<file path="config.mk">
export PLATFORM = ihp-sg13g2
export DESIGN_NAME = tx_arbiter
export DESIGN_NICKNAME = d
export VERILOG_FILES = /design/src/rtl/tx_arbiter.sv
export SDC_FILE = /design/constraint.sdc
export NUM_CORES = 1
export LEC_CHECK = 0
export ABC_CLOCK_PERIOD_IN_PS = 6100
export BUFFER_PORTS_ARGS = -buffer_cell sg13g2_buf_2
export CAP_MARGIN = 40
export CORE_MARGIN = 25
export CORE_UTILIZATION = 50
export DETAILED_ROUTE_END_ITERATION = 7
export GPL_TIMING_DRIVEN = 0
export HOLD_SLACK_MARGIN = 0.02
export PLACE_DENSITY = 0.88
export SLEW_MARGIN = 20
export SYNTH_ARGS = -nofsm -noshare
export SYNTH_HDL_FRONTEND = slang
export SYNTH_SLANG_ARGS = --single-unit
</file>
<file path="constraint.sdc">
create_clock -name clk -period 6.1 [get_ports clk]
set_input_delay 0 -clock clk [delete_from_list [all_inputs] [get_ports clk]]
set_output_delay 0 -clock clk [all_outputs]
set_load 0.02 [all_outputs]
</file>
<file path="src/rtl/tx_arbiter.sv">
// Round-robin arbiter that shares one byte_ser/uart transmit path between NREQ message sources.
// Optional watchdog on the serializer drain enabled by defining TX_ARB_TIMEOUT_EN.
module tx_arbiter #(
  parameter int NREQ           = 2,
  parameter int TIMEOUT_CYCLES = 1024
) (
  input  logic                clk,
  input  logic                reset,
  input  logic [NREQ-1:0]     req,
  input  logic [NREQ*256-1:0] req_d,
  input  logic [NREQ*4-1:0]   req_bytecount,
  output logic [NREQ-1:0]     ack,
  output logic [NREQ-1:0]     done,
  output logic [255:0]        ser_d,
  output logic [3:0]          ser_bytecount,
  output logic                ser_begin,
  input  logic                ser_empty,
  output logic                busy,
  output logic                timeout,
  output logic [1:0]          state_dbg
);

  // Handshake: a requester holds req with a stable payload until it sees ack
  // (a one-cycle pulse at capture); done pulses once the serializer has drained.

  typedef enum logic [1:0] {IDLE, LAUNCH, WAIT_START, WAIT_DONE} state_t;

  if (NREQ < 1 || NREQ > 4) begin : g_bad_nreq
    $error("tx_arbiter: NREQ must be 1..4");
  end
  if (TIMEOUT_CYCLES < 1) begin : g_bad_timeout
    $error("tx_arbiter: TIMEOUT_CYCLES must be >= 1");
  end

  state_t      state;
  logic [1:0]  rr_ptr;
  logic [1:0]  owner;

  logic [3:0]   req4;
  logic         found;
  logic [1:0]   win;
  logic [255:0] win_d;
  logic [3:0]   win_cnt;

  assign state_dbg = state;

  function automatic logic [1:0] next_ptr(input logic [1:0] p);
    if (p == 2'(NREQ - 1)) return 2'd0;
    return p + 2'd1;
  endfunction

  function automatic logic [NREQ-1:0] onehot(input logic [1:0] p);
    logic [NREQ-1:0] o;
    o    = '0;
    o[0] = 1'b1;
    return o << p;
  endfunction

  // A requester whose zero-count ack is pulsing this cycle is masked so the
  // still-high req it is about to drop does not earn a second grant.
  always_comb begin
    req4            = '0;
    req4[NREQ-1:0]  = req & ~ack;
  end

  always_comb begin
    logic [2:0] s;
    found = 1'b0;
    win   = '0;
    s     = '0;
    for (int k = 0; k < NREQ; k++) begin
      s = {1'b0, rr_ptr} + 3'(k);
      if (s >= 3'(NREQ)) s = s - 3'(NREQ);
      if (!found && req4[s[1:0]]) begin
        found = 1'b1;
        win   = s[1:0];
      end
    end
  end

  always_comb begin
    win_d   = '0;
    win_cnt = '0;
    for (int i = 0; i < NREQ; i++) begin
      if (win == 2'(i)) begin
        win_d   = req_d[i*256 +: 256];
        win_cnt = req_bytecount[i*4 +: 4];
      end
    end
  end

`ifdef TX_ARB_TIMEOUT_EN
  localparam int CW = $clog2(TIMEOUT_CYCLES + 1);
  logic [CW-1:0] wd_cnt;
  logic          wd_hit;
  assign wd_hit = (wd_cnt == CW'(TIMEOUT_CYCLES - 1));
`endif

  always_ff @(posedge clk or posedge reset) begin
    if (reset) begin
      state         <= IDLE;
      rr_ptr        <= '0;
      owner         <= '0;
      ack           <= '0;
      done          <= '0;
      ser_begin     <= 1'b0;
      busy          <= 1'b0;
      ser_d         <= '0;
      ser_bytecount <= '0;
`ifdef TX_ARB_TIMEOUT_EN
      timeout       <= 1'b0;
      wd_cnt        <= '0;
`endif
    end else begin
      ack       <= '0;
      done      <= '0;
      ser_begin <= 1'b0;
`ifdef TX_ARB_TIMEOUT_EN
      timeout   <= 1'b0;
`endif
      case (state)
        IDLE: begin
          if (found) begin
            if (win_cnt != 4'd0) begin
              ser_d         <= win_d;
              ser_bytecount <= win_cnt;
              owner         <= win;
              ack           <= onehot(win);
              ser_begin     <= 1'b1;
              busy          <= 1'b1;
              state         <= LAUNCH;
            end else begin
              // Empty message: complete it on the spot without touching the serializer.
              ack    <= onehot(win);
              done   <= onehot(win);
              rr_ptr <= next_ptr(win);
            end
          end
        end
        LAUNCH: begin
          state <= WAIT_START;
`ifdef TX_ARB_TIMEOUT_EN
          wd_cnt <= '0;
`endif
        end
        WAIT_START: begin
          if (!ser_empty) begin
            state <= WAIT_DONE;
`ifdef TX_ARB_TIMEOUT_EN
            wd_cnt <= '0;
          end else if (wd_hit) begin
            timeout <= 1'b1;
            done    <= onehot(owner);
            rr_ptr  <= next_ptr(owner);
            busy    <= 1'b0;
            state   <= IDLE;
          end else begin
            wd_cnt <= wd_cnt + 1'b1;
`endif
          end
        end
        WAIT_DONE: begin
          if (ser_empty) begin
            done   <= onehot(owner);
            rr_ptr <= next_ptr(owner);
            busy   <= 1'b0;
            state  <= IDLE;
`ifdef TX_ARB_TIMEOUT_EN
          end else if (wd_hit) begin
            timeout <= 1'b1;
            done    <= onehot(owner);
            rr_ptr  <= next_ptr(owner);
            busy    <= 1'b0;
            state   <= IDLE;
          end else begin
            wd_cnt <= wd_cnt + 1'b1;
`endif
          end
        end
        default: state <= IDLE;
      endcase
    end
  end

`ifndef TX_ARB_TIMEOUT_EN
  assign timeout = 1'b0;
`endif

endmodule
</file>
==> results of run 1 <==
-- through the flow --
stage | instance area (sq um) | std cells | power, uW | util (%)
3_5_place_dp | 39030 | 3063 | 6657 | 65.77
6_report | 49410 | 3624 | 9938 | 83.27
2_1_floorplan | 30270 | 2054 | 5317 | -
4_1_cts | 49390 | 3623 | 9381 | 83.23
5_1_grt | 49410 | 3624 | 10150 | 83.27
3_3_place_gp | 37450 | 2846 | 6472 | 63.12
-- how the worst min path moves through the flow --
| stage | start | slack, ns | endpoint | cells after the start |
|---|---|---|---|---|
| after CTS | req_d[429] | 0.02 | ser_d[173] | 4 |
| after floorplan | req_bytecount[0] | 0.12 | ser_bytecount[0] | 2 |
| after global routing | req_d[410] | 0.02 | ser_d[154] | 4 |
| after global placement | req_d[46] | 0.18 | ser_d[46] | 3 |
| final | req_d[410] | 0.05 | ser_d[154] | 4 |
| after detailed placement | req_d[42] | 0.18 | ser_d[42] | 3 |
-- worst max-delay path, cell delays in order --
cell	delay, ns
dlygate4sd3_1	0.40
buf_2	0.11
or4_1	0.21
buf_1	0.10
o21ai_1	0.14
buf_8	0.15
buf_16	0.09
buf_1	0.52
buf_16	0.21
buf_1	0.24
a221oi_1	0.17
dlygate4sd3_1	0.43
-- power by group through the flow --
stage                     Clock [uW]  Sequential (uW)  Combinational (uW)
after floorplan                    0             4050                1270
after global placement             0             3670                2800
after detailed placement           0             3630                3030
after CTS                       1630             3630                4130
after global routing            1720             3760                4670
final                           1690             3730                4520
-- cell type report --
cell class                      count  area, sq um
Buffer                            181         2918
Clock buffer                       49         2027
Clock inverter                      1        7.258
Fill cell                        1600         9925
Inverter                          262         1426
Multi-Input combinational cell   1340        12690
Sequential cell                   270        13230
Tie cell                            1        7.258
Timing Repair Buffer             1520        17110
-- synthesized netlist by cell type --
library cell / count / share of area, %
dfrbpq_1: 270 / 44
o21ai_1: 269 / 8.1
nor2_1: 265 / 6.4
nand2_1: 264 / 6.3
nand2b_1: 263 / 7.9
inv_1: 262 / 4.7
a221oi_1: 261 / 13
buf_4: 64 / 3.1
buf_2: 49 / 1.5
buf_1: 33 / 0.79
buf_16: 22 / 3.3
buf_8: 13 / 1.0
a21oi_2: 2 / 0.096
and3_1: 2 / 0.084
mux2_1: 2 / 0.12
or4_1: 2 / 0.096
a21oi_1: 1 / 0.030
nand3_1: 1 / 0.030
nand3b_1: 1 / 0.042
nand4_1: 1 / 0.036
nor2_2: 1 / 0.036
nor2b_1: 1 / 0.030
nor2b_2: 1 / 0.042
nor4_1: 1 / 0.036
nor4_2: 1 / 0.072
or2_1: 1 / 0.030
tielo: 1 / 0.024
-- layer usage --
layer | vias to the layer above | global-route usage (%) | wire length [um]
Metal1 | 10270 | - | -
Metal2 | 12550 | 54.01 | 64170
Metal3 | 3887 | 30.94 | 60500
Metal4 | 361 | 9.960 | 34700
Metal5 | - | 0.6591 | 3001
-- flip-flops by register name (all words and copies together), names as in the netlist --
| name | cells |
|---|---|
| ser_d | 256 |
| ser_bytecount | 4 |
| ack | 2 |
| done | 2 |
| state_dbg | 2 |
| busy | 1 |
| owner | 1 |
| rr_ptr | 1 |
| ser_begin | 1 |
-- kinds of logic (layout without fill, tap and decap cells) --
| group | Yosys count | after routing | share of synthesized area (%) |
|---|---|---|---|
| AO/OA/AOI/OAI | 533 | 533 | 20.70 |
| other | 1 | 1 | 0.02398 |
| flip-flops | 270 | 270 | 43.70 |
| AND/OR/NAND/NOR | 805 | 805 | 21.10 |
| buffers and inverters | 443 | 2013 | 14.35 |
| multiplexers | 2 | 2 | 0.1199 |
==> impl_metrics.json, run 1 <==
{
  "dp_hpwl_mm": 100.5,
  "rrSetupSlack_ns": 3.61,
  "synth_seq_cells": 270,
  "cts_setup_buffers": 0,
  "arrival_ns": 2.78,
  "r2r_cells": 12,
  "critPathCaptureType": "flop",
  "cts_tree": "built",
  "clkPwrFrac_pct": 17.0,
  "rows": 64,
  "antenna_found_initial": 0,
  "p_leak_uw": 1.279,
  "power_frac_seq_pct": 37.6,
  "layout-drive-gt1-share_pct": 27.48,
  "synth_area_sq_um": 30270,
  "fp.dieH_um": 296.0,
  "crit_path_end": "ser_d[97]",
  "drtAntennaViolNets": 0,
  "routabilityCongestion": 0.6648,
  "drtIter0Drc": 4642,
  "setup_viol": 0,
  "port_buffers": 792,
  "finalHoldViolCount": 0,
  "crit_fanout": 8,
  "fp.coreArea_sq_um": 59340,
  "tightest_slew_ns": 0.6813,
  "grt_usage_pct": 23.04,
  "n_tap_cell": 0,
  "grt_pass1_vias": 25020,
  "hold_class": "input pin to flop",
  "avgSynthCellArea_sq_um": 14.74,
  "synth.distinct_cells": 27,
  "wl_mm": 162.4,
  "htree_levels": 3,
  "numCtsBuffers": 43,
  "finalCriticalPeriod_ns": 2.588,
  "root_buffer": "buf_8",
  "p_sw_uw": 3246,
  "postCtsHoldBufs": 510,
  "grt-ovfl-total": 0,
  "fmax_mhz": 386.3,
  "grt_pass1_wl_mm": 225.0,
  "power.density_nw_per_um2": 201.1,
  "yosysSeqAreaShare_pct": 43.70,
  "ys_warn_count": 1,
  "ios": 794,
  "cp-start-kind": "input pin",
  "status": "finished clean",
  "cts_resized": 0,
  "internal-power_uw": 6691,
  "num_vias": 27070,
  "worst_ir_drop_vdd_mv": 6.587,
  "viasPerCell": 7.469,
  "regToRegEndpoint": "ser_d[97]",
  "nets": 4144,
  "cts.sinks": 270,
  "die_w_um": 296.0,
  "final_common_cell": "buf_2",
  "drv_slew": 0,
  "rr_startpoint": "state_dbg[1]",
  "synthCells": 2054,
  "holdWs_ns": 0.05231,
  "fin_tns_setup_ns": 0,
  "wl_per_cell_um": 44.80,
  "finalCritPeriodShare_pct": 42.43,
  "die_area_sq_um": 87640,
  "rsz0062_at_grt": "no",
  "worst_clock_skew_ns": 0.01259,
  "drc": 0,
  "crit_required_ns": 6.29,
  "grt_max_degree": 9,
  "drv_fanout": 0,
  "cts_buffer_depth": 3,
  "num_antenna_cells": 0,
  "clk_pin_slew_worst_paths_ns": 0.03,
  "drtPass1Iterations": 5,
  "path_class": "input pin to flop",
  "place_ws_ns": 4.059,
  "combinationalPowerShare_pct": 45.4,
  "drv_cap": 0,
  "relSlewSlack_pct": 72.83,
  "mostFrequentLayoutCells": "buf_2, dlygate4sd3_1, dfrbpq_1",
  "synth_nets": 2579,
  "fin_ws_ns": 3.512,
  "initial_utilization_pct": 51.01,
  "crit_start": "req_bytecount[1]",
  "switching_share_pct": 32.67,
  "clkLatencyLatePin_ns": 0.32,
  "area_growth_pct": 63.25
}
(Power assumes the default switching activity.)
==> inputs of run 2 (changes only) <==
--- a/config.mk
+++ b/config.mk
@@ -5,15 +5,15 @@
 export SDC_FILE = /design/constraint.sdc
 export NUM_CORES = 1
 export LEC_CHECK = 0
-export ABC_CLOCK_PERIOD_IN_PS = 6100
+export ABC_CLOCK_PERIOD_IN_PS = 2150
 export BUFFER_PORTS_ARGS = -buffer_cell sg13g2_buf_2
 export CAP_MARGIN = 40
 export CORE_MARGIN = 25
-export CORE_UTILIZATION = 50
+export CORE_UTILIZATION = 45
 export DETAILED_ROUTE_END_ITERATION = 7
 export GPL_TIMING_DRIVEN = 0
 export HOLD_SLACK_MARGIN = 0.02
-export PLACE_DENSITY = 0.88
+export PLACE_DENSITY = 0.84
 export SLEW_MARGIN = 20
 export SYNTH_ARGS = -nofsm -noshare
 export SYNTH_HDL_FRONTEND = slang
==> constraint.sdc (replaced) <==
create_clock -name clk -period 2.15 [get_ports clk]
set_input_delay 0 -clock clk [delete_from_list [all_inputs] [get_ports clk]]
set_output_delay 0 -clock clk [all_outputs]
set_load 0.02 [all_outputs]
==> impl_metrics.json, run 2 (synthesis gave the netlist of run 1 again) <==
{
  "viasPerCell": 7.179,
  "num-fill-cells": 2256,
  "multi_input_comb_area_sq_um": 12690,
  "grt_max_degree": 9,
  "regArea_sq_um": 13230,
  "fp.dieH_um": 309.4,
  "die_w_um": 309.4,
  "rsz0062_at_grt": "no",
  "cts_setup_buffers": 0,
  "port_buffers": 792,
  "worst_ir_drop_vdd_mv": 17.89,
  "p_leak_uw": 1.696,
  "worst_clock_skew_ns": 0.01082,
  "setup_viol": 0,
  "final_common_cell": "buf_2",
  "reg.largest.list": "ser_d x256, ser_bytecount x4",
  "drv_slew": 0,
  "combinationalPowerShare_pct": 42.4,
  "antenna_found_initial": 0,
  "drc": 0,
  "rows": 68,
  "internal-power_uw": 17770,
  "crit_required_ns": 2.35,
  "dp_hpwl_mm": 99.02,
  "wl_per_cell_um": 42.79,
  "drtAntennaViolNets": 0,
  "grt_usage_pct": 20.30,
  "initial_utilization_pct": 45.51,
  "clk_pin_slew_worst_paths_ns": 0.03,
  "drv_cap": 0,
  "drtPass1Iterations": 5,
  "nets": 4152,
  "root_buffer": "buf_8",
  "area_growth_pct": 63.71,
  "relSlewSlack_pct": 83.17,
  "finalCriticalPeriod_ns": 2.076,
  "arrival_ns": 2.28,
  "drt-metal2-wl_mm": 65.18,
  "wl_metal3_mm": 59.30,
  "drv_fanout": 0,
  "clkLatencyLatePin_ns": 0.32,
  "num_antenna_cells": 0,
  "cp-start-kind": "input pin",
  "dr_wl_metal4_mm": 29.08,
  "tightest_slew_ns": 0.4219,
  "numCtsBuffers": 43,
  "mostFrequentLayoutCells": "buf_2, dlygate4sd3_1, dfrbpq_1",
  "fp.coreArea_sq_um": 66500,
  "largest_reg_flops": 256,
  "grt_pass1_vias": 24440,
  "critPathCaptureType": "flop",
  "fmax_mhz": 481.6,
  "switching_share_pct": 32.82,
  "placed_area_sq_um": 39070,
  "p_sw_uw": 8683,
  "power.density_nw_per_um2": 534.0,
  "cts_tree": "built",
  "wl_mm": 155.4,
  "clkPwrFrac_pct": 17.9,
  "die_area_sq_um": 95700,
  "fin_area_sq_um": 49550,
  "regMostFlops": "ser_d",
  "drtIter0Drc": 3837,
  "hold_class": "input pin to flop",
  "ios": 794,
  "n_tap_cell": 0,
  "finalCritPeriodShare_pct": 96.57,
  "cts_buffer_depth": 3,
  "power_frac_seq_pct": 39.7,
  "crit_fanout": 8,
  "finalHoldViolCount": 0,
  "status": "finished clean",
  "fin_tns_setup_ns": 0,
  "num_vias": 26070,
  "cts.sinks": 270,
  "htree_levels": 3,
  "grt-ovfl-total": 0,
  "layout-drive-gt1-share_pct": 27.75,
  "path_class": "input pin to flop",
  "grt_pass1_wl_mm": 214.6,
  "routabilityCongestion": 0.6448
}
## run 2: cell types whose count changed in the layout (fill, tap and decap cells not counted), sizes merged
| cell | delta |
|---|---|
| buf | +2 |
| dlygate4sd3 | +6 |
## run 2: layout make-up
type | instances | area share, %
flip-flops and latches | 270 | 26.69
repair buffers | 1528 | 34.80
tie cells | 1 | 0.01465
multi-input cells | 1340 | 25.61
inverters | 262 | 2.889
clock inverters | 1 | 0.01465
clock buffers | 49 | 4.090
plain buffers | 181 | 5.888
## run 2: routing by layer
layer	vias to the layer above	share of wire (%)	global-route usage, %
Metal1	10300	-	-
Metal2	12220	42	48.08
Metal3	3318	38	27.66
Metal4	239	19	8.177
Metal5	-	1.2	0.2635
## run 2: power by group through the flow
stage	clock (uW)	sequential [uW]	combinational, uW
2_1_floorplan	0	11400	3590
3_3_place_gp	0	10300	7940
3_5_place_dp	0	10300	8510
4_1_cts	4620	10300	10400
5_1_grt	4850	10600	11700
6_report	4730	10500	11200
## run 2: metrics by stage
stage	hold WS (ns)	worst slack, ns	util (%)	instances	power, uW
global placement	0.1848	0.01696	56.33	2846	18210
detailed placement	0.1869	0.08913	58.75	3066	18810
floorplan	0.1189	0.7591	-	2054	14980
global route	0.04438	0.007303	74.51	3632	27170
CTS	0.02177	0.004178	74.51	3633	25270
finish	0.04356	0.07364	74.51	3632	26460
## run 2: worst paths after layout
check                             to        startpoint  cells past startpoint  slack [ns]
setup reg to reg           ser_d[50]      state_dbg[1]                     13        0.08
max in group asynchronous  ser_d[72]             reset                      7        1.06
setup / recovery           ser_d[20]  req_bytecount[6]                     12        0.07
hold / removal               done[0]  req_bytecount[3]                      4        0.04
min in group asynchronous   owner[0]             reset                      4        0.27
hold reg to reg                 busy              busy                      2        0.29
## run 2: repair_timing
action / CTS / global route
hold endpoints to repair: 267 / 0
hold buffers: 517 / 0
gates resized for setup: 0 / 11
setup endpoints to repair: 0 / 42
## run 2: critical path, cell delays in order
cell	delay, ns
buf_2	0.09
nor4_2	0.16
buf_4	0.14
buf_1	0.31
buf_8	0.17
buf_1	0.25
buf_2	0.18
buf_1	0.21
nand2_1	0.13
o21ai_1	0.10
a221oi_1	0.12
dlygate4sd3_1	0.41
==> inputs of run 3 (changes only) <==
--- a/config.mk
+++ b/config.mk
@@ -5,11 +5,13 @@
 export SDC_FILE = /design/constraint.sdc
 export NUM_CORES = 1
 export LEC_CHECK = 0
+export ABC_AREA = 1
 export ABC_CLOCK_PERIOD_IN_PS = 2150
 export BUFFER_PORTS_ARGS = -buffer_cell sg13g2_buf_2
 export CAP_MARGIN = 40
 export CORE_MARGIN = 25
-export CORE_UTILIZATION = 45
+export CORE_UTILIZATION = 43
+export CTS_CLUSTER_SIZE = 8
 export DETAILED_ROUTE_END_ITERATION = 7
 export GPL_TIMING_DRIVEN = 0
 export HOLD_SLACK_MARGIN = 0.02
==> impl_metrics.json, run 3 <==
{
  "num_vias": 21000,
  "routabilityCongestion": 0.6888,
  "tightest_slew_ns": 0.3382,
  "status": "finished clean",
  "yosysSeqAreaShare_pct": 51.72,
  "combinationalPowerShare_pct": 40.5,
  "ios": 794,
  "area_growth_pct": 73.01,
  "arrival_ns": 2.23,
  "dp_hpwl_mm": 82.29,
  "nets": 3502,
  "crit_required_ns": 2.31,
  "clk_pin_slew_worst_paths_ns": 0.03,
  "finalCriticalPeriod_ns": 2.066,
  "largest_reg_flops": 256,
  "cts.sinks": 270,
  "power.density_nw_per_um2": 609.5,
  "synth_largest_area_cell": "dfrbpq_1",
  "avgSynthCellArea_sq_um": 17.30,
  "internal-power_uw": 17500,
  "regMostFlops": "ser_d",
  "cpPeakStageDelay_ns": 0.44,
  "critPathBufInv": 8,
  "synth_area_leaders": "dfrbpq_1, o21ai_1, nand2b_1",
  "cp-start-kind": "flop",
  "drc": 0,
  "layout-drive-gt1-share_pct": 38.70,
  "worst_clock_skew_ns": 0.01542,
  "path_class": "flop to flop",
  "crit_fanout": 8,
  "grt-ovfl-total": 0,
  "synth_seq_cells": 270,
  "drv_slew": 0,
  "die_area_sq_um": 86370,
  "path_cells": "inv_1 > nand3_1 > buf_2 > nand2_2 > buf_4 > buf_4 > buf_2 > buf_1 > buf_1 > o21ai_1 > dlygate4sd3_1 > o21ai_1",
  "drv_cap": 0,
  "synth_area_sq_um": 25580,
  "antenna_found_initial": 0,
  "fp.coreArea_sq_um": 58870,
  "postLayoutCoreUtil_pct": 75.16,
  "finalHoldViolCount": 0,
  "synth_top_area_share_pct": 51.72,
  "rows": 64,
  "holdWs_ns": 0.03579,
  "hold_class": "input pin to flop",
  "worst_ir_drop_vdd_mv": 9.205,
  "synth_nets": 2003,
  "finalCritPeriodShare_pct": 96.10,
  "reg.largest.list": "ser_d x256, ser_bytecount x4",
  "wl_mm": 137.6,
  "drtAntennaViolNets": 0,
  "rsz0062_at_grt": "no",
  "num_antenna_cells": 0,
  "relSlewSlack_pct": 86.51,
  "p_sw_uw": 9469,
  "grt_max_degree": 11,
  "drv_fanout": 0,
  "ys_warn_count": 1,
  "path_delay_family": "buffers and inverters",
  "synth-main-ff-cell": "dfrbpq_1",
  "grt_pass1_vias": 19630,
  "viasPerCell": 7.041,
  "grt_pass1_wl_mm": 180.3,
  "clkPwrFrac_pct": 17.4,
  "n_tap_cell": 0,
  "port_buffers": 792,
  "wl_per_cell_um": 46.14,
  "drtIter0Drc": 3207,
  "synth.distinct_cells": 18,
  "cts_buffer_depth": 3,
  "die_w_um": 293.9,
  "setup_viol": 0,
  "initial_utilization_pct": 43.44,
  "mostFrequentLayoutCells": "buf_2, o21ai_1, dlygate4sd3_1",
  "fmax_mhz": 484.0,
  "cts_setup_buffers": 0,
  "numCtsBuffers": 43,
  "htree_levels": 3,
  "num-fill-cells": 1887,
  "slowest_stage": "dlygate4sd3_1",
  "final_common_cell": "buf_2",
  "grt_usage_pct": 19.33,
  "drtPass1Iterations": 5,
  "critPathCaptureType": "flop",
  "root_buffer": "buf_8",
  "synth_common_cells": "o21ai_1, dfrbpq_1, nand2b_1, nand2_2, nand2_1",
  "p_leak_uw": 1.535,
  "switching_share_pct": 35.11,
  "synth_most_common_cell": "o21ai_1",
  "power_frac_seq_pct": 42.2,
  "fp.dieH_um": 293.9,
  "cts_tree": "built",
  "synthCells": 1478,
  "clkLatencyLatePin_ns": 0.31
}
==> run 3: cell count changes in the layout (fill, tap and decap cells not counted), moves of 18 or more <==
cell | before | now
a221oi_1 | 261 | 0
buf_1 | 241 | 176
buf_2 | 852 | 829
buf_4 | 64 | 13
buf_8 | 23 | 41
dlygate4sd3_1 | 516 | 498
inv_1 | 261 | 14
nand2_1 | 264 | 77
nand2_2 | 0 | 203
nor2_1 | 265 | 8
o21ai_1 | 269 | 516
==> run 3: worst register-to-register path: cells and delay by family, from the launching register on <==
family | cells | stage delay, ns
flip-flops | 1 | 0.19
AO/OA/AOI/OAI | 2 | 0.25
AND/OR/NAND/NOR | 2 | 0.14
buffers and inverters | 8 | 1.35
==> run 3: repair_timing <==
action                     CTS  global route
setup endpoints to repair  183           218
hold buffers               497             1
hold endpoints to repair   256             1
gates resized for setup      6            34
pin swaps                    0             2
==> run 3: cell families after synthesis <==
group,count (synthesis),share of synthesized area (%)
compound gates,520,18.45
other cells,1,0.02838
simple gates,555,20.55
buf+inv,132,9.251
flops,270,51.72
==> run 3: through the flow <==
stage | instances | setup TNS [ns] | total power, uW | cell area, sq um | setup WS [ns]
finish | 2982 | 0 | 26970 | 44250 | 0.08383
global route | 2982 | 0 | 27590 | 44250 | 0.002085
CTS | 2976 | 0 | 25470 | 44100 | 0.004196
detailed placement | 2429 | -50.91 | 20130 | 33940 | -0.5331
global placement | 2270 | 0 | 19480 | 32770 | 0.1655
floorplan | 1478 | 0 | 15940 | 25580 | 0.7591
==> run 3: final timing paths <==
path | from | end | slack [ns] | depth (start not counted)
max | ack[0] | ser_d[68] | 0.08 | 12
min | req_bytecount[2] | ser_bytecount[2] | 0.04 | 5
max reg2reg | ack[0] | ser_d[68] | 0.08 | 12
min reg2reg | ser_bytecount[3] | ser_bytecount[3] | 0.29 | 2
max in group asynchronous | reset | ser_d[169] | 0.99 | 7
min in group asynchronous | reset | ser_d[133] | 0.34 | 4
==> run 3: final cells by class <==
class,instances,area (sq um),share of cell area (%)
Inverter,15,87.09,0.1968
Buffer,117,2292,5.179
Sequential cell,270,13230,29.89
Tie cell,1,7.258,0.01640
Clock inverter,1,7.258,0.01640
Clock buffer,49,2027,4.580
Multi-Input combinational cell,1075,9976,22.54
Timing Repair Buffer,1454,16630,37.57
==> run 3: power groups by stage <==
stage | logic (uW) | clock network, uW | registers (uW)
5_1_grt | 11300 | 4830 | 11500
4_1_cts | 9840 | 4550 | 11100
3_5_place_dp | 9030 | 0 | 11100
3_3_place_gp | 8450 | 0 | 11000
2_1_floorplan | 3680 | 0 | 12300
6_report | 10900 | 4690 | 11400
==> run 3: metal layers <==
| metal | track usage (%) | wire length, um | vias up |
|---|---|---|---|
| Metal5 | 0.08837 | 1394 | - |
| Metal4 | 6.494 | 23360 | 186 |
| Metal3 | 28.04 | 55370 | 2615 |
| Metal2 | 45.10 | 57470 | 10040 |
| Metal1 | - | - | 8159 |
